### src/rtl/cdb_pkg.sv
// Shared types and helpers for the CDB result-bus arbiter.
package cdb_pkg;

    localparam int unsigned CDB_TAG_W  = 4;
    localparam int unsigned CDB_DATA_W = 32;

    // Tag 0 means "no producer" and is never broadcast.
    localparam logic [CDB_TAG_W-1:0] TAG_NONE = '0;

    typedef struct packed {
        logic [CDB_TAG_W-1:0]  tag;
        logic [CDB_DATA_W-1:0] wdata;
    } cdb_pkt_t;

    // Round-robin pointer advance; wraps explicitly so N need not be a power of two.
    function automatic int unsigned ptr_inc(input int unsigned idx, input int unsigned n);
        return (idx + 1 >= n) ? 0 : idx + 1;
    endfunction

endpackage

### src/rtl/rr_pick.sv
// Combinational one-hot picker: first set request at or after 'start', wrapping modulo N.
module rr_pick #(
    parameter int unsigned N    = 4,
    parameter int unsigned ID_W = $clog2(N)
) (
    input  logic [N-1:0]    req,
    input  logic [ID_W-1:0] start,
    output logic [N-1:0]    gnt,
    output logic [ID_W-1:0] id
);

    logic [ID_W:0] idx;
    logic          found;

    // Scan N positions starting at 'start'; first hit wins.
    always_comb begin
        gnt   = '0;
        id    = '0;
        idx   = '0;
        found = 1'b0;
        for (int unsigned k = 0; k < N; k++) begin
            idx = {1'b0, start} + (ID_W + 1)'(k);
            // start is always < N, so a single subtraction completes the wrap.
            if (idx >= (ID_W + 1)'(N)) begin
                idx = idx - (ID_W + 1)'(N);
            end
            if (!found && req[idx[ID_W-1:0]]) begin
                found                = 1'b1;
                gnt[idx[ID_W-1:0]]   = 1'b1;
                id                   = idx[ID_W-1:0];
            end
        end
    end

endmodule

### src/rtl/cdb_arb.sv
// Result-bus arbiter: per-EXU one-entry holding slots, one winner per cycle onto a
// registered CDB broadcast. Define CDB_ARB_FIXED_PRI_EN for fixed priority (index 0
// highest, no round-robin pointer); the default build is round-robin.
module cdb_arb
    import cdb_pkg::*;
#(
    parameter int unsigned N_REQ  = 4,
    parameter int unsigned TAG_W  = 4,
    parameter int unsigned DATA_W = 32,
    parameter int unsigned ID_W   = $clog2(N_REQ)
) (
    input  logic                          clk,
    input  logic                          rst,
    input  logic [N_REQ-1:0]              exu_req,
    input  logic [N_REQ-1:0][TAG_W-1:0]   exu_tag,
    input  logic [N_REQ-1:0][DATA_W-1:0]  exu_wdata,
    output logic [N_REQ-1:0]              exu_rdy,
    output logic                          cdb_wr,
    output logic [TAG_W-1:0]              cdb_tag,
    output logic [DATA_W-1:0]             cdb_wdata,
    output logic [ID_W-1:0]               cdb_gnt_id
);

    logic [N_REQ-1:0]             hold_vld_q, hold_vld_d;
    logic [N_REQ-1:0][TAG_W-1:0]  hold_tag_q, hold_tag_d;
    logic [N_REQ-1:0][DATA_W-1:0] hold_data_q, hold_data_d;
    logic [N_REQ-1:0]             gnt;
    logic [ID_W-1:0]              win_id;
    logic [ID_W-1:0]              pick_start;

`ifdef CDB_ARB_FIXED_PRI_EN
    assign pick_start = '0;
`else
    logic [ID_W-1:0] rr_ptr_q, rr_ptr_d;

    assign pick_start = rr_ptr_q;

    // Pointer moves to the slot after the winner; unchanged when nothing is granted.
    always_comb begin
        rr_ptr_d = rr_ptr_q;
        if (|gnt) begin
            rr_ptr_d = ID_W'(ptr_inc(32'(win_id), N_REQ));
        end
    end

    // Round-robin pointer register.
    always_ff @(posedge clk) begin
        if (rst) begin
            rr_ptr_q <= '0;
        end else begin
            rr_ptr_q <= rr_ptr_d;
        end
    end
`endif

    // Grant depends only on held slots and the pointer, never on exu_req.
    rr_pick #(
        .N    (N_REQ),
        .ID_W (ID_W)
    ) u_pick (
        .req   (hold_vld_q),
        .start (pick_start),
        .gnt   (gnt),
        .id    (win_id)
    );

    // A granted slot frees up this cycle, so it can take a new result immediately.
    assign exu_rdy = {N_REQ{~rst}} & (~hold_vld_q | gnt);

    // Slot next-state: a new capture beats a same-cycle grant; tag 0 is swallowed.
    always_comb begin
        hold_vld_d  = hold_vld_q;
        hold_tag_d  = hold_tag_q;
        hold_data_d = hold_data_q;
        for (int unsigned i = 0; i < N_REQ; i++) begin
            if (exu_req[i] && exu_rdy[i] && (exu_tag[i] != TAG_W'(TAG_NONE))) begin
                hold_vld_d[i]  = 1'b1;
                hold_tag_d[i]  = exu_tag[i];
                hold_data_d[i] = exu_wdata[i];
            end else if (gnt[i]) begin
                hold_vld_d[i] = 1'b0;
            end
        end
    end

    // Holding slots and CDB output registers; payload holds its last value when idle.
    always_ff @(posedge clk) begin
        if (rst) begin
            hold_vld_q  <= '0;
            hold_tag_q  <= '0;
            hold_data_q <= '0;
            cdb_wr      <= 1'b0;
            cdb_tag     <= '0;
            cdb_wdata   <= '0;
            cdb_gnt_id  <= '0;
        end else begin
            hold_vld_q  <= hold_vld_d;
            hold_tag_q  <= hold_tag_d;
            hold_data_q <= hold_data_d;
            cdb_wr      <= |gnt;
            if (|gnt) begin
                cdb_tag    <= hold_tag_q[win_id];
                cdb_wdata  <= hold_data_q[win_id];
                cdb_gnt_id <= win_id;
            end
        end
    end

endmodule

### config.mk
export PLATFORM = ihp-sg13g2
export DESIGN_NAME = cdb_arb
export DESIGN_NICKNAME = d
export VERILOG_FILES = /design/src/rtl/cdb_pkg.sv /design/src/rtl/rr_pick.sv /design/src/rtl/cdb_arb.sv
export SDC_FILE = /design/constraint.sdc
export NUM_CORES = 1
export LEC_CHECK = 0
export ABC_CLOCK_PERIOD_IN_PS = 1550
export BUFFER_PORTS_ARGS = -buffer_cell sg13g2_buf_2
export CAP_MARGIN = 0
export CORE_MARGIN = 20
export CORE_UTILIZATION = 45
export CTS_BUF_LIST = sg13g2_buf_4
export DETAILED_ROUTE_END_ITERATION = 10
export GPL_TIMING_DRIVEN = 0
export PLACE_DENSITY = 0.67
export SYNTH_ARGS = -nofsm -noshare
export SYNTH_HDL_FRONTEND = slang
export SYNTH_SLANG_ARGS = --single-unit
### constraint.sdc
create_clock -name clk -period 1.55 [get_ports clk]
set_clock_uncertainty 0.1 [all_clocks]
set_input_delay 0.2325 -clock clk [delete_from_list [all_inputs] [get_ports clk]]
set_output_delay 0.2325 -clock clk [all_outputs]
set_load 0.02 [all_outputs]
# ---- Word-level counts from Yosys, hierarchy flattened
# Cells that the tools add are included.
dict set report classes {
  addsub 8
  magnitude_cmp 14
  mux 44
  n_bitwise 7
  n_reduce_logical 27
}
# cell count
set ops {}
lappend ops {{$bmux 32 s2} 1}
lappend ops {{$mux 32} 1}
lappend ops {{$mux 4} 5}
lappend ops {{$mux 1} 19}
lappend ops {{$mux 2} 9}
lappend ops {{$or 4x4->4} 4}
lappend ops {{$reduce_bool 4->1} 4}
lappend ops {{$logic_and 1x1->1} 15}
lappend ops {{$lt 2x3->1 const B} 5}
lappend ops {{$ge 3x3->1 const B} 4}
lappend ops {{$bmux 1 s2} 4}
lappend ops {{$bmux 4 s2} 1}
lappend ops {{$demux 1 s2} 4}
lappend ops {{$ge 2x1->1 const B} 4}
lappend ops {{$reduce_bool 2->1} 4}
lappend ops {{$sub 2x1->2 const B} 4}
lappend ops {{$add 2x1->3 const B} 2}
lappend ops {{$add 2x2->3 const B} 2}
lappend ops {{$and 4x4->4} 1}
lappend ops {{$not 4->4} 1}
lappend ops {{$reduce_or 4->1} 1}
lappend ops {{$ge 2x3->1 const B} 1}
lappend ops {{$logic_not 1->1} 3}
lappend ops {{$not 1->1} 1}
dict set report word_totals {
  ff_bits 189
  inputBits 150
  wordCells 117
}

# ---- Longest topological paths before layout
# Gate-level depths: netlist (run 1).
dict set report depth {
  ltp_word 19
  mapped_depth 10
  mapped_depth_nobuf 6
}

# ---- Cells and area by module
# From an unflattened synthesis (run 1), not the netlist that was laid out.
dict set report hier_totals {
  hier_cells 746
  hier_area_um2 17311.1
}
# mod n_inst cells_each area_per_inst_um2 seq_area_each_um2
set modules_own_cells {}
lappend modules_own_cells {cdb_arb 1 716 16999.1 9258.9}
lappend modules_own_cells {rr_pick 1 30 312.0 0.0}

# ---- Worst setup path after synthesis (run 1)
# Ideal clock, no wire load.
dict set report synth_timing {
  kind {register to register}
  startpoint {reg rr_ptr_q[1] (netlist: pick_start[1])}
  endpoint {reg hold_data_q[39] in the netlist's numbering}
  setup_ps 126
  t_arrival_ps 1104
  required_ps 1324
  setup_slack_ps 220
  path_stages_with_launch 10
  period_less_slack_ps 1330
  cell_sequence {dfrbpq_1 > buf_8 > a21oi_1 > o21ai_1 > a21oi_1 > and2_1 > buf_4 > buf_8 > nand2_1 > a21oi_1}
}
dict set report synth_via {
  elab_chain_len 18
}
# item line_no
set synth_lines {}
lappend synth_lines {{start: declaration} cdb_arb.sv:34} ;# logic [ID_W-1:0] rr_ptr_q, rr_ptr_d;
lappend synth_lines {{start signal: assignment} cdb_arb.sv:51} ;# rr_ptr_q <= rr_ptr_d;
lappend synth_lines {{parallel branches: the longest is 13 deep, another holds $add 2x1->3} -}
lappend synth_lines {{$mux 4 (*)} rr_pick.sv:27} ;# if (!found && req[idx[ID_W-1:0]]) begin
lappend synth_lines {{$or 4x4->4 (*)} cdb_arb.sv:68} ;# assign exu_rdy = {N_REQ{~rst}} & (~hold_vld_q | gnt);
lappend synth_lines {{$and 4x4->4 (*)} cdb_arb.sv:68}
lappend synth_lines {{named net exu_rdy[1]} cdb_arb.sv:17} ;# output logic [N_REQ-1:0] exu_rdy,
lappend synth_lines {{$logic_and 1x1->1 (*) (2 in series)} cdb_arb.sv:76} ;# if (exu_req[i] && exu_rdy[i] && (exu_tag[i] != TAG_W'(TAG_NONE))) begin
lappend synth_lines {{end signal: assignment} cdb_arb.sv:99} ;# hold_data_q <= hold_data_d;
lappend synth_lines {{end: declaration} cdb_arb.sv:26} ;# logic [N_REQ-1:0][DATA_W-1:0] hold_data_q, hold_data_d;
# Mark *: on every way through the listed nets, which the timed path passes. The select of a mux whose other input is x is not followed.
# A chain may end at the register's enable or synchronous reset.

# ---- Final worst setup path (run 1)
dict set report layout_timing {
  startpoint {reg rr_ptr_q[1] (netlist: pick_start[1])}
  endpoint {reg cdb_wdata[26]}
}
dict set report layout_via {
  elab_chain_len 16
}
# item line_no
set layout_lines {}
lappend layout_lines {{parallel branches: the longest is 16 deep, another holds $add 2x1->3} -}
lappend layout_lines {{end signal: assignment} cdb_arb.sv:103} ;# cdb_wdata <= hold_data_q[win_id];
lappend layout_lines {{end: declaration} cdb_arb.sv:20} ;# output logic [DATA_W-1:0] cdb_wdata,
# Several ways; the timed one is not identified. The select of a mux whose other input is x is not followed.

==> metrics.md, run 1 <==
| Metric | Value |
|---|---|
| Outcome | complete, but fails checks |
| Violations in the final reports | fanout limit, setup timing |
| Beginning of the worst register-to-register path | pick_start[1]$_SDFFE_PP0P_ |
| Die height | 233 um |
| GRT Overall Usage | 0.111 |
| Cell-by-cell trace of the critical path | buf_8 -> nand2_2 -> buf_1 -> o21ai_1 -> a221oi_1 -> buf_1 -> nand2b_1 -> buf_8 -> buf_16 -> buf_16 -> buf_16 -> o21ai_1 |
| Crit path kind | reg2reg |
| Leakage power of the design | between 800 and 900 nW |
| Relative contribution of combinational cells to total power | 0.178 |
| CORE AREA | roughly 36000 um2 |
| Crit path capture | cdb_wdata[26]$_SDFFE_PP0P_ |
| Family with the most delay on the worst path | buffers and inverters |
| Antenna Violating Nets Remaining | 0 |
| Sequential share of power | 0.617 |
| Pins over their slew limit | 0 |
| Count of synthesis-stage warnings from yosys | 1 |
| CTS Root Cell | sg13g2_buf_4 |
| Remaining routing DRC violations | 0 |
| Yosys cell types | 31 |
| Period minus WS final | 1.60 ns |
| Total power density per cell area | about 440 nW/um2 |
| Placed inst area | 20400 um2 |
| Cell type contributing the most total cell area after synthesis | sg13g2_dfrbpq_1 |
| Critical Path Stages | 12 |
| Clock Pin Slew Worst Setup and Hold Paths | approximately 0.05 ns |
| DPL Wire Length | between 30000 and 40000 um |
| Worst-case hold slack | 0.0418 ns |
| Routed WL | around 48000 um |
| Area growth from synthesis to final layout | 54.6% |
| Area fraction of the dominant cell type after synthesis | 0.551 |
| Crit-path max cell delay | between 0.2 and 0.25 ns |
| CP Capture Type | register |
| Number of global-route vias before repair | ~9000 |
| Num CTS Buffers | slightly below 50 |
| Unrepaired setup endpoints after global routing | true |
| Sequential element share of the synthesized area | 0.551 |
| Maximum fanout encountered on the critical timing path | 8 |
| CTS H-Tree Depth | 5 |
| Die Area | 54400 um2 |
| Type of origin of the critical path | register |
| Number of instances in the synthesized netlist | 925 |
| Final net count | 1784 |
| Wire length of the first global-routing pass | around 68000 um |
| Minimum setup slack among reg-to-reg paths | -0.05 ns |
| Via Count | 8764 |
| Starting utilization of the core area | 0.461 |
| Filler Cell Count | about 1600 |
| Final standard cell count with taps included and fillers excluded | ~1600 |
| Core Rows | 50 |
| Total overflow reported by the global router | 0 |
| Routed vias/inst | 5.36 |
| Worst min-delay path class | in2reg |
| CTS sink cnt | 189 |
| Per-instance average area after synthesis | between 15 and 20 um2 |
| FF-to-FF End | cdb_wdata[26]$_SDFFE_PP0P_ |
| Routability Congestion | 0.538 |
| Maximum number of pins on one net before global-route repair | 17 |
| Most prevalent standard cell on the critical path | sg13g2_buf_16 |
| Buf+Inv Stages, Crit Path | 7 |
| Max stage delay cell, worst path | sg13g2_a221oi_1 |
| DRC marker count from the first detailed-route iteration | 405 |
| Post-synthesis instance area | between 15000 and 20000 um2 |
| Data arrival time at the worst-slack endpoint | between 1.5 and 2 ns |
| Post-placement cell count | between 1000 and 1500 |
| Number of max-cap violations | 0 |
| PnR worst setup slack | -0.0458 ns |
| Launch point of the worst path | pick_start[1]$_SDFFE_PP0P_ |
| Synth top area cells | sg13g2_dfrbpq_1, sg13g2_nand2_1, sg13g2_a21oi_1, sg13g2_mux2_1, sg13g2_nor2b_1 |
| Floorplan die width | ~230 um |
| Hold violation count in the final report | 0 |
| Internal power | around 9.3 mW |
| Clock insertion delay at the later pin of the skew report | ~0.4 ns |
| Post-Layout Inst Area | ~26000 um2 |
| Ratio of final minimum period to clock period | 1.03 |
| Sw Pwr | around 2.2 mW |
| Antenna diode count | 0 |
| First-pass DRT Iterations | 4 |
| Clock network fraction of design power | 0.206 |
| I/O pin count | just under 200 |
| Max-fanout violation count | 1 |
| Power, Total | 11.4 mW |
| Number of buffers added on ports | around 190 |
| Commonest cells after routing, fill and taps aside | sg13g2_buf_2, sg13g2_tiehi, sg13g2_dfrbpq_1, sg13g2_nand2_1, sg13g2_dlygate4sd3_1 |
| Most common library cell in the layout ignoring fill and taps | sg13g2_buf_2 |
| Peak Freq | around 630 MHz |
| Antenna violations before repair | 0 |
| CTS tree | done |
| Synthesized flop and latch total | between 150 and 200 |
| Per-cell routed wire length | ~29 um |
| WP data required | between 1.5 and 2 ns |
| Max-slew headroom | 0.846 |
| Number of buffers on the longest clock path | 3 |
| Share of layout cells above drive strength 1 | 0.289 |
| Transition at the pin with the smallest max-transition slack | between 0.3 and 0.4 ns |
| Worst ir drop on vdd | roughly 0.011 V |
| Sw Share | 0.189 |
| Register-to-Register Path Depth | 12 |
| Well-Tap Cells | 0 |
| Final count of negative-setup-slack endpoints | 40 |
==> cell usage after synthesis <==
cell and number:
sg13g2_nor4_1 3, sg13g2_nor4_2 1, sg13g2_inv_1 8, sg13g2_inv_2 2, sg13g2_nand2b_1 5, sg13g2_buf_1 21
sg13g2_nor2b_1 72, sg13g2_and2_1 4, sg13g2_o21ai_1 44, sg13g2_nand2_1 219, sg13g2_dfrbpq_1 189, sg13g2_a21o_1 1
sg13g2_nand2_2 3, sg13g2_nor3_1 4, sg13g2_nor2_1 17, sg13g2_tiehi 1, sg13g2_nand3_1 2, sg13g2_buf_2 13
sg13g2_buf_4 16, sg13g2_buf_8 20, sg13g2_nor2b_2 2, sg13g2_a22oi_1 40, sg13g2_or3_1 1, sg13g2_or2_1 1
sg13g2_nor2_2 1, sg13g2_a21oi_1 151, sg13g2_a221oi_1 3, sg13g2_buf_16 5, sg13g2_or4_1 1, sg13g2_or3_2 1
sg13g2_mux2_1 74
==> timing repair <==
action,in CTS,in global routing
resized for setup,117,196
setup buffers,41,43
setup endpoints to repair,179,157
hold buffers,146,0
endpoints found under the hold margin,145,0
pin swaps,12,62
==> metrics by stage <==
step	setup TNS, ns	setup slack, ns	utilization
CTS	-1.07	-0.0803	0.667
detailed placement	-77.82	-0.780	0.559
floorplan	0	0.220	-
finish	-0.915	-0.0458	0.712
global placement	-0.271	-0.0523	0.546
global route	-6.08	-0.125	0.712
==> cells by family after synthesis <==
family	after synthesis	share of synthesized area
other	1	0.000432
and+or+nand+nor	337	0.159
muxes	74	0.0799
buffers and inverters	85	0.0749
AOI/OAI and AO/OA	239	0.134
DFF	189	0.551
==> registers in the layout, summed over array words and instances (netlist names) <==
register / cells
hold_data_q: 128
cdb_wdata: 32
hold_tag_q: 16
cdb_tag: 4
hold_vld_q: 4
cdb_gnt_id: 2
pick_start: 2
cdb_wr: 1
==> area by class of cell <==
type                       instances  area [um2]  area share
inverter                          10        65.3     0.00251
timing repair buffer             479        6630       0.255
multi-input combinational        650        6630       0.255
sequential                       189        9270       0.357
buffer                            66        1290      0.0497
clock buffer                      49         711      0.0274
tie                              189        1370      0.0528
clock inverter                     3        16.3    0.000629
==> power groups by stage <==
stage,sequential [mW],clock (mW),combinational [mW]
floorplan,7.14,0,0.770
global placement,7.12,0,1.24
detailed placement,7.13,0,1.33
CTS,7.04,2.37,1.73
global route,7.06,2.56,2.17
finish,7.05,2.35,2.03
==> worst min-delay path by stage <==
stage,cells after the start,slack [ns],to,from
floorplan,2,0.18,hold_data_q[10]$_SDFFE_PP0P_,hold_data_q[10]$_SDFFE_PP0P_
global placement,2,0.18,hold_data_q[27]$_SDFFE_PP0P_,hold_data_q[27]$_SDFFE_PP0P_
detailed placement,2,0.19,hold_data_q[58]$_SDFFE_PP0P_,hold_data_q[58]$_SDFFE_PP0P_
CTS,5,0.04,hold_tag_q[6]$_SDFFE_PP0P_,exu_req[1]
global route,5,0.02,hold_tag_q[6]$_SDFFE_PP0P_,exu_req[1]
finish,5,0.04,hold_tag_q[6]$_SDFFE_PP0P_,exu_req[1]
==> routing by layer <==
metal | up-vias | routed length [um] | share of wire | GRT usage
Metal5 | - | 14 | 0.00029 | 0
Metal4 | 2 | 2010 | 0.042 | 0.00530
Metal3 | 248 | 20100 | 0.42 | 0.173
Metal2 | 3998 | 25400 | 0.53 | 0.280
Metal1 | 4516 | - | - | -
==> worst min-delay path: cells and delay by family <==
kind                   cells  cell delay (ns)
AOI/OAI and AO/OA          2             0.13
buffers and inverters      2             0.11
and+or+nand+nor            1             0.03
Note: power is estimated with default switching activity, not from simulation.
==> run 2, diff against run 1 <==
CELL_PAD_IN_SITES_DETAIL_PLACEMENT = 1   (was not set)
CELL_PAD_IN_SITES_GLOBAL_PLACEMENT = 1   (was not set)
PLACE_DENSITY = 0.81   (was 0.67)
==> metrics.md, run 2 (same netlist as run 1, synthesis figures left out) <==
| Metric | Value |
|---|---|
| Outcome | complete, but fails checks |
| Violations in the final reports | fanout limit, setup timing |
| Metal3 wire length | 24900 um (+24%) |
| Crit path capture | cdb_tag[1]$_SDFFE_PP0P_ |
| Worst min-delay path class | in2reg |
| Max stage delay cell, worst path | sg13g2_dfrbpq_2 |
| Hold violation count in the final report | 0 (unchanged) |
| Pre-CTS setup slack | -0.782 ns (-0.00163 ns) |
| Max-slew headroom | 0.817 (-0.0291) |
| Most common library cell in the layout ignoring fill and taps | sg13g2_buf_2 |
| Sequential standard cell area | 9270 um2 (about the same) |
| Cell-by-cell trace of the critical path | nor2_1 -> nand2_1 -> nor2_1 -> buf_2 -> buf_4 -> buf_2 -> buf_2 -> a22oi_1 -> o21ai_1 |
| Launch point of the worst path | hold_vld_q[3]$_SDFFE_PP0P_ |
| Crit path kind | reg2reg |
| Final net count | 1798 (+0.78%) |
| CTS tree | done |
| Antenna Violating Nets Remaining | 0 (unchanged) |
| Register-to-Register Path Depth | 9 (-3) |
| Maximum fanout encountered on the critical timing path | 8 (unchanged) |
| First-pass DRT Iterations | 5 (+1) |
| Routed vias/inst | 6.25 (+17%) |
| Floorplan die width | 233 um (unchanged) |
| Leakage power of the design | 675 nW (-24%) |
| Die Area | 54400 um2 (unchanged) |
| FF-to-FF End | cdb_tag[1]$_SDFFE_PP0P_ |
| Number of buffers added on ports | 191 (unchanged) |
| Antenna diode count | 0 (unchanged) |
| Sum of routed wire segments on Metal2 | 36300 um (+43%) |
| Area growth from synthesis to final layout | 59.3% |
| Ratio of final minimum period to clock period | 1.17 (+0.141) |
| Total power density per cell area | 446 nW/um2 (+1.2%) |
| Data arrival time at the worst-slack endpoint | 1.99 ns (+0.23 ns) |
| Routed WL | 67800 um (+43%) |
| Core Rows | 50 (unchanged) |
| CTS sink cnt | 189 (unchanged) |
| Crit-path max cell delay | 0.24 ns (about the same) |
| Number of buffers on the longest clock path | 3 (unchanged) |
| Transition at the pin with the smallest max-transition slack | 0.459 ns (+0.0730 ns) |
| I/O pin count | 193 (unchanged) |
| CORE AREA | 36500 um2 (unchanged) |
| Filler Cell Count | 2119 (+30%) |
| Number of global-route vias before repair | 9743 (+7.8%) |
| Commonest cells after routing, fill and taps aside | sg13g2_buf_2, sg13g2_tiehi, sg13g2_dfrbpq_1, sg13g2_dlygate4sd3_1, sg13g2_nand2_1 |
| Peak Freq | 551 MHz (-12%) |
| Via Count | 10300 (+18%) |
| Metal4 WL post-DR | 6550 um (+230%) |
| Wire length of the first global-routing pass | 82600 um (+22%) |
| Routability Congestion | 0.542 (+0.76%) |
| Number of flip-flops in the largest register | 128 (unchanged) |
| Total overflow reported by the global router | 0 (unchanged) |
| Die height | 233 um (unchanged) |
| Combined area of the multi-input logic cells | 7170 um2 (+8.1%) |
| Starting utilization of the core area | 0.461 (unchanged) |
| Minimum setup slack among reg-to-reg paths | -0.26 ns (-0.22 ns) |
| Final count of negative-setup-slack endpoints | 183 (+360%) |
| Antenna violations before repair | 0 (unchanged) |
| Well-Tap Cells | 0 (unchanged) |
| Max-fanout violation count | 1 (unchanged) |
| Beginning of the worst register-to-register path | hold_vld_q[3]$_SDFFE_PP0P_ |
| Remaining routing DRC violations | 0 (unchanged) |
| CP Capture Type | register |
| PnR worst setup slack | -0.264 ns (-0.218 ns) |
| TNS Setup | -26.23 ns (-25.31 ns) |
| Unrepaired setup endpoints after global routing | true |
| Worst ir drop on vdd | 0.0128 V (+15%) |
| WP data required | 1.73 ns (+0.02 ns) |
| End-of-flow core utilization | 0.734 (+0.0217) |
| DRC marker count from the first detailed-route iteration | 860 (+110%) |
| Num CTS Buffers | 49 (unchanged) |
| Pins over their slew limit | 0 (unchanged) |
| Top Registers | hold_data_q: 128 flops, cdb_wdata: 32 flops, hold_tag_q: 16 flops |
| Type of origin of the critical path | register |
| CTS H-Tree Depth | 5 (unchanged) |
| Clock insertion delay at the later pin of the skew report | 0.43 ns (+0.03 ns) |
| Number of max-cap violations | 0 (unchanged) |
| Maximum number of pins on one net before global-route repair | 17 (unchanged) |
| CTS Root Cell | sg13g2_buf_4 |
| Most prevalent standard cell on the critical path | sg13g2_buf_2 |
| DPL Wire Length | 38100 um (+8.3%) |
| Per-cell routed wire length | 41.1 um (+42%) |
| Clock Pin Slew Worst Setup and Hold Paths | 0.06 ns (about the same) |
| Period minus WS final | 1.81 ns (+0.218 ns) |
| Register with the highest flop count | hold_data_q |
| GRT Overall Usage | 0.138 (+0.0266) |
| Share of layout cells above drive strength 1 | 0.367 (+0.0782) |
## run 2: cell count changes in the layout (fill, tap and decap cells not counted), moves of 5 or more
cell,delta
sg13g2_a21oi_1,-56
sg13g2_a21oi_2,+56
sg13g2_buf_2,+7
sg13g2_buf_4,+5
sg13g2_nand2_1,-65
sg13g2_nand2_2,+65
## run 2: how the worst min path moves through the flow
| stage | cells past startpoint | from | end |
|---|---|---|---|
| 5_1_grt | 5 | exu_req[1] | hold_tag_q[6]$_SDFFE_PP0P_ |
| 3_3_place_gp | 2 | hold_data_q[28]$_SDFFE_PP0P_ | hold_data_q[28]$_SDFFE_PP0P_ |
| 3_5_place_dp | 2 | hold_data_q[12]$_SDFFE_PP0P_ | hold_data_q[12]$_SDFFE_PP0P_ |
| 2_1_floorplan | 2 | hold_data_q[10]$_SDFFE_PP0P_ | hold_data_q[10]$_SDFFE_PP0P_ |
| 4_1_cts | 5 | exu_req[1] | hold_tag_q[6]$_SDFFE_PP0P_ |
| 6_report | 5 | exu_req[1] | hold_tag_q[6]$_SDFFE_PP0P_ |
## run 2: report_power, final
group	total, mW	switching [mW]	internal, mW
Clock	2.56	1.39	1.17
Sequential	7.07	0.132	6.94
Combinational	2.30	1.10	1.20
## run 2: per-stage QoR
step	cell area, um2	power [mW]	hold WS [ns]	cells
6_report	26800	11.9	0.0824	1649
5_1_grt	26800	12.2	0.0473	1649
4_1_cts	24900	11.3	0.0140	1617
3_5_place_dp	20400	8.48	0.190	1370
3_3_place_gp	19900	8.37	0.185	1304
2_1_floorplan	18200	7.90	0.176	1113
## run 2: area by class of cell
type | instances | share of cell area
plain buffers | 71 | 0.0546
repair buffers | 488 | 0.251
tie cells | 189 | 0.0512
clock buffers | 49 | 0.0266
inverters | 10 | 0.00224
clock inverters | 3 | 0.000610
multi-input cells | 650 | 0.268
flip-flops and latches | 189 | 0.346
## run 2: what timing repair did
action                     in CTS  in global routing
setup buffers                  53                 43
gates resized for setup       187                256
pin swaps                      27                 93
hold buffers                  146                  0
setup endpoints to repair     183                176
hold endpoints to repair      145                  0
## run 2: critical path: cells and delay by family (launching register included)
| family | cells | cell delay (ns) |
|---|---|---|
| buffers and inverters | 4 | 0.62 |
| AOI/OAI and AO/OA | 2 | 0.19 |
| DFF | 1 | 0.24 |
| and+or+nand+nor | 3 | 0.50 |
## run 2: routing by layer
layer,share of wire,track usage,vias to the layer above
Metal1,-,-,4549
Metal2,0.54,0.374,5115
Metal3,0.37,0.191,629
Metal4,0.097,0.00931,6
Metal5,0.00093,0,-
==> run 3, diff against run 2 <==
PLACE_DENSITY = 0.78   (was 0.81)
SYNTH_HIERARCHICAL = 1   (was not set)
==> metrics.md, run 3 <==
| Metric | Value |
|---|---|
| Max stage delay cell, worst path | sg13g2_dfrbpq_2 |
| Pre-CTS setup slack | -1.16 ns (-0.380 ns) |
| Post-Layout Inst Area | 26900 um2 (+0.32%) |
| Combined area of the multi-input logic cells | 6780 um2 (-5.4%) |
| Max-slew headroom | 0.885 (+0.0680) |
| CORE AREA | 37800 um2 (+3.5%) |
| Crit-path max cell delay | 0.22 ns (-0.02 ns) |
| DRC marker count from the first detailed-route iteration | 404 (-53%) |
| Area fraction of the dominant cell type after synthesis | 0.535 (-0.0162) |
| Register with the highest flop count | hold_data_q |
| Clock insertion delay at the later pin of the skew report | 0.40 ns (-0.03 ns) |
| Hold endpoint | cdb_wdata[8]$_SDFFE_PP0P_ |
| Floorplan die width | 236 um (+1.2%) |
| Routed WL | 53400 um (-21%) |
| PnR worst setup slack | -0.203 ns (+0.0614 ns) |
| Minimum setup slack among reg-to-reg paths | -0.20 ns (+0.06 ns) |
| Register-to-Register Path Depth | 13 (+4) |
| Clock Pin Slew Worst Setup and Hold Paths | 0.05 ns (about the same) |
| Final net count | 1597 (-11%) |
| Unrepaired setup endpoints after global routing | true |
| Total power density per cell area | 484 nW/um2 (+8.5%) |
| Cell depth of the worst min-delay path | 3 (-2) |
| FF-to-FF End | hold_data_q[101]$_SDFFE_PP0P_ |
| Num CTS Buffers | 49 (unchanged) |
| Share of layout cells above drive strength 1 | 0.260 (-0.108) |
| Ratio of final minimum period to clock period | 1.13 (-0.0396) |
| Most frequently used cell type in the post-synthesis netlist | sg13g2_dfrbpq_1 |
| Filler Cell Count | 2063 (-2.6%) |
| Routability Congestion | 0.537 (-0.87%) |
| Power, Total | 13.0 mW (+8.8%) |
| Top Registers | hold_data_q: 128 flops, cdb_wdata: 32 flops, hold_tag_q: 16 flops |
| Per-cell routed wire length | 36.8 um (-10%) |
| Total overflow reported by the global router | 0 (unchanged) |
| End-of-flow core utilization | 0.711 (-0.0227) |
| CTS tree | done |
| Die Area | 55800 um2 (+2.5%) |
| Well-Tap Cells | 0 (unchanged) |
| Per-instance average area after synthesis | 23.2 um2 (+28%) |
| Commonest cells after routing, fill and taps aside | sg13g2_buf_2, sg13g2_tiehi, sg13g2_dfrbpq_1, sg13g2_dlygate4sd3_1, sg13g2_mux2_1 |
| Post-placement cell count | 1180 (-14%) |
| Synthesized flop and latch total | 189 (unchanged) |
| Type of origin of the critical path | register |
| CTS Root Cell | sg13g2_buf_4 |
| Max-fanout violation count | 1 (unchanged) |
| Worst min-delay path class | reg2reg |
| Leakage power of the design | 806 nW (+19%) |
| Most prevalent standard cell on the critical path | sg13g2_buf_16 |
| GRT Overall Usage | 0.121 (-0.0173) |
| Cell type contributing the most total cell area after synthesis | sg13g2_dfrbpq_1 |
| Synth top area cells | sg13g2_dfrbpq_1, sg13g2_mux2_1, sg13g2_mux4_1, sg13g2_nor2b_1, sg13g2_buf_16 |
| Violations in the final reports | fanout limit, setup timing |
| WP data required | 1.72 ns (about the same) |
| DPL Wire Length | 33900 um (-11%) |
| Number of global-route vias before repair | 8618 (-12%) |
| Yosys cell types | 26 (-16%) |
| Hold violation count in the final report | 0 (unchanged) |
| Count of synthesis-stage warnings from yosys | 4 (+3) |
| Maximum fanout encountered on the critical timing path | 8 (unchanged) |
| Antenna diode count | 0 (unchanged) |
| I/O pin count | 193 (unchanged) |
| Final count of negative-setup-slack endpoints | 187 (+2.2%) |
| Area growth from synthesis to final layout | 55.1% |
| Most common flop cell mapped by yosys | sg13g2_dfrbpq_1 |
| Period minus WS final | 1.75 ns (-0.0614 ns) |
| Cell-by-cell trace of the critical path | buf_16 -> buf_16 -> buf_1 -> o21ai_1 -> a21oi_1 -> nand2b_2 -> buf_2 -> nand4_1 -> buf_8 -> buf_16 -> buf_16 -> buf_16 -> mux2_1 |
| Maximum number of pins on one net before global-route repair | 17 (unchanged) |
| Wire length of the first global-routing pass | 73000 um (-12%) |
| CTS sink cnt | 189 (unchanged) |
| Via Count | 8121 (-21%) |
| Number of instances in the synthesized netlist | 746 (-19%) |
| Final standard cell count with taps included and fillers excluded | 1448 (-12%) |
| Number of flip-flops in the largest register | 128 (unchanged) |
| Sequential element share of the synthesized area | 0.535 (-0.0162) |
| Number of buffers on the longest clock path | 3 (unchanged) |
| Pins over their slew limit | 0 (unchanged) |
| Cell types with the highest counts after synthesis | sg13g2_dfrbpq_1, sg13g2_mux2_1, sg13g2_nor2b_1, sg13g2_inv_1, sg13g2_nor3_1 |
| Die height | 236 um (+1.2%) |
| Core Rows | 51 (+2.0%) |
| Beginning of the worst register-to-register path | pick_start[1]$_SDFFE_PP0P_ |
| Outcome | complete, but fails checks |
| Remaining routing DRC violations | 0 (unchanged) |
| Post-synthesis instance area | 17300 um2 (+3.0%) |
| Hold path startpoint | cdb_wdata[8]$_SDFFE_PP0P_ |
| Data arrival time at the worst-slack endpoint | 1.93 ns (-0.06 ns) |
| Family with the most delay on the worst path | buffers and inverters |
| Routed vias/inst | 5.61 (-10%) |
| Sequential standard cell area | 9260 um2 (about the same) |
| Antenna Violating Nets Remaining | 0 (unchanged) |
| Worst ir drop on vdd | 0.0123 V (-3.7%) |
| Placed inst area | 20800 um2 (+2.1%) |
| Buf+Inv Stages, Crit Path | 8 (+4) |
| Starting utilization of the core area | 0.459 (-0.00227) |
| CTS H-Tree Depth | 5 (unchanged) |
| Antenna violations before repair | 0 (unchanged) |
| First-pass DRT Iterations | 5 (unchanged) |
| Number of max-cap violations | 0 (unchanged) |
| Most common library cell in the layout ignoring fill and taps | sg13g2_buf_2 |
| CP Capture Type | register |
| Crit path kind | reg2reg |
| Peak Freq | 571 MHz (+3.5%) |
| Number of buffers added on ports | 191 (unchanged) |
| Transition at the pin with the smallest max-transition slack | 0.288 ns (-0.171 ns) |
## run 3: worst reg2reg max path, stage by stage, from the launching register on
cell	delay [ns]
sg13g2_dfrbpq_2	0.22
sg13g2_buf_16	0.08
sg13g2_buf_16	0.07
sg13g2_buf_1	0.08
sg13g2_o21ai_1	0.07
sg13g2_a21oi_1	0.10
sg13g2_nand2b_2	0.14
sg13g2_buf_2	0.10
sg13g2_nand4_1	0.15
sg13g2_buf_8	0.13
sg13g2_buf_16	0.08
sg13g2_buf_16	0.08
sg13g2_buf_16	0.08
sg13g2_mux2_1	0.16
## run 3: area by class of cell
cell class | instances | share of cell area
inverter | 42 | 0.00919
buffer | 56 | 0.0506
tie | 189 | 0.0511
clock inverter | 3 | 0.000608
sequential | 189 | 0.345
multi-input combinational | 457 | 0.252
timing repair buffer | 463 | 0.265
clock buffer | 49 | 0.0265
## run 3: how the worst max path moves through the flow
stage / start / end / slack (ns) / cells past startpoint
floorplan: pick_start[1]$_SDFFE_PP0P_ / cdb_tag[0]$_SDFFE_PP0P_ / 0.08 / 8
global placement: pick_start[0]$_SDFFE_PP0P_ / cdb_wdata[21]$_SDFFE_PP0P_ / -0.19 / 7
detailed placement: pick_start[1]$_SDFFE_PP0P_ / cdb_tag[1]$_SDFFE_PP0P_ / -1.16 / 11
CTS: pick_start[1]$_SDFFE_PP0P_ / exu_rdy[0] / -0.19 / 8
global route: pick_start[1]$_SDFFE_PP0P_ / exu_rdy[3] / -0.30 / 8
finish: pick_start[1]$_SDFFE_PP0P_ / hold_data_q[101]$_SDFFE_PP0P_ / -0.20 / 13
## run 3: where the power goes
| group | internal, mW | switching, mW |
|---|---|---|
| combinational | 2.09 | 1.18 |
| sequential | 7.12 | 0.168 |
| clock | 1.17 | 1.26 |
| total | 10.4 | 2.61 |
## run 3: cell families (layout without fill, tap and decap cells)
logic type / after synthesis / in the layout / share of synthesized area
and+or+nand+nor: 217 / 217 / 0.115
DFF: 189 / 189 / 0.535
muxes: 184 / 184 / 0.234
buffers and inverters: 99 / 613 / 0.0779
AOI/OAI and AO/OA: 55 / 55 / 0.0369
other: 1 / 189 / 0.000419
xor gates and xnor gates: 1 / 1 / 0.000838
## run 3: repair_timing
| action | 4_1_cts | 5_1_grt |
|---|---|---|
| pin swaps | 27 | 8 |
| setup buffers | 58 | 22 |
| endpoints found under the setup margin | 188 | 190 |
| hold endpoints to repair | 149 | 0 |
| hold buffers | 149 | 0 |
| gates resized for setup | 190 | 56 |
## run 3: metrics by stage
stage | setup TNS [ns] | hold WS, ns
5_1_grt | -38.23 | 0.230
2_1_floorplan | 0 | 0.224
4_1_cts | -16.46 | 0.252
3_5_place_dp | -127.23 | 0.237
6_report | -23.89 | 0.256
3_3_place_gp | -5.27 | 0.235
## run 3: layer usage
layer,share of wire,wire (um),vias to the layer above,global-route usage
Metal5,0.000075,4,-,0
Metal4,0.044,2340,2,0.00686
Metal3,0.39,20800,244,0.172
Metal2,0.57,30200,3895,0.321
Metal1,-,-,3980,-
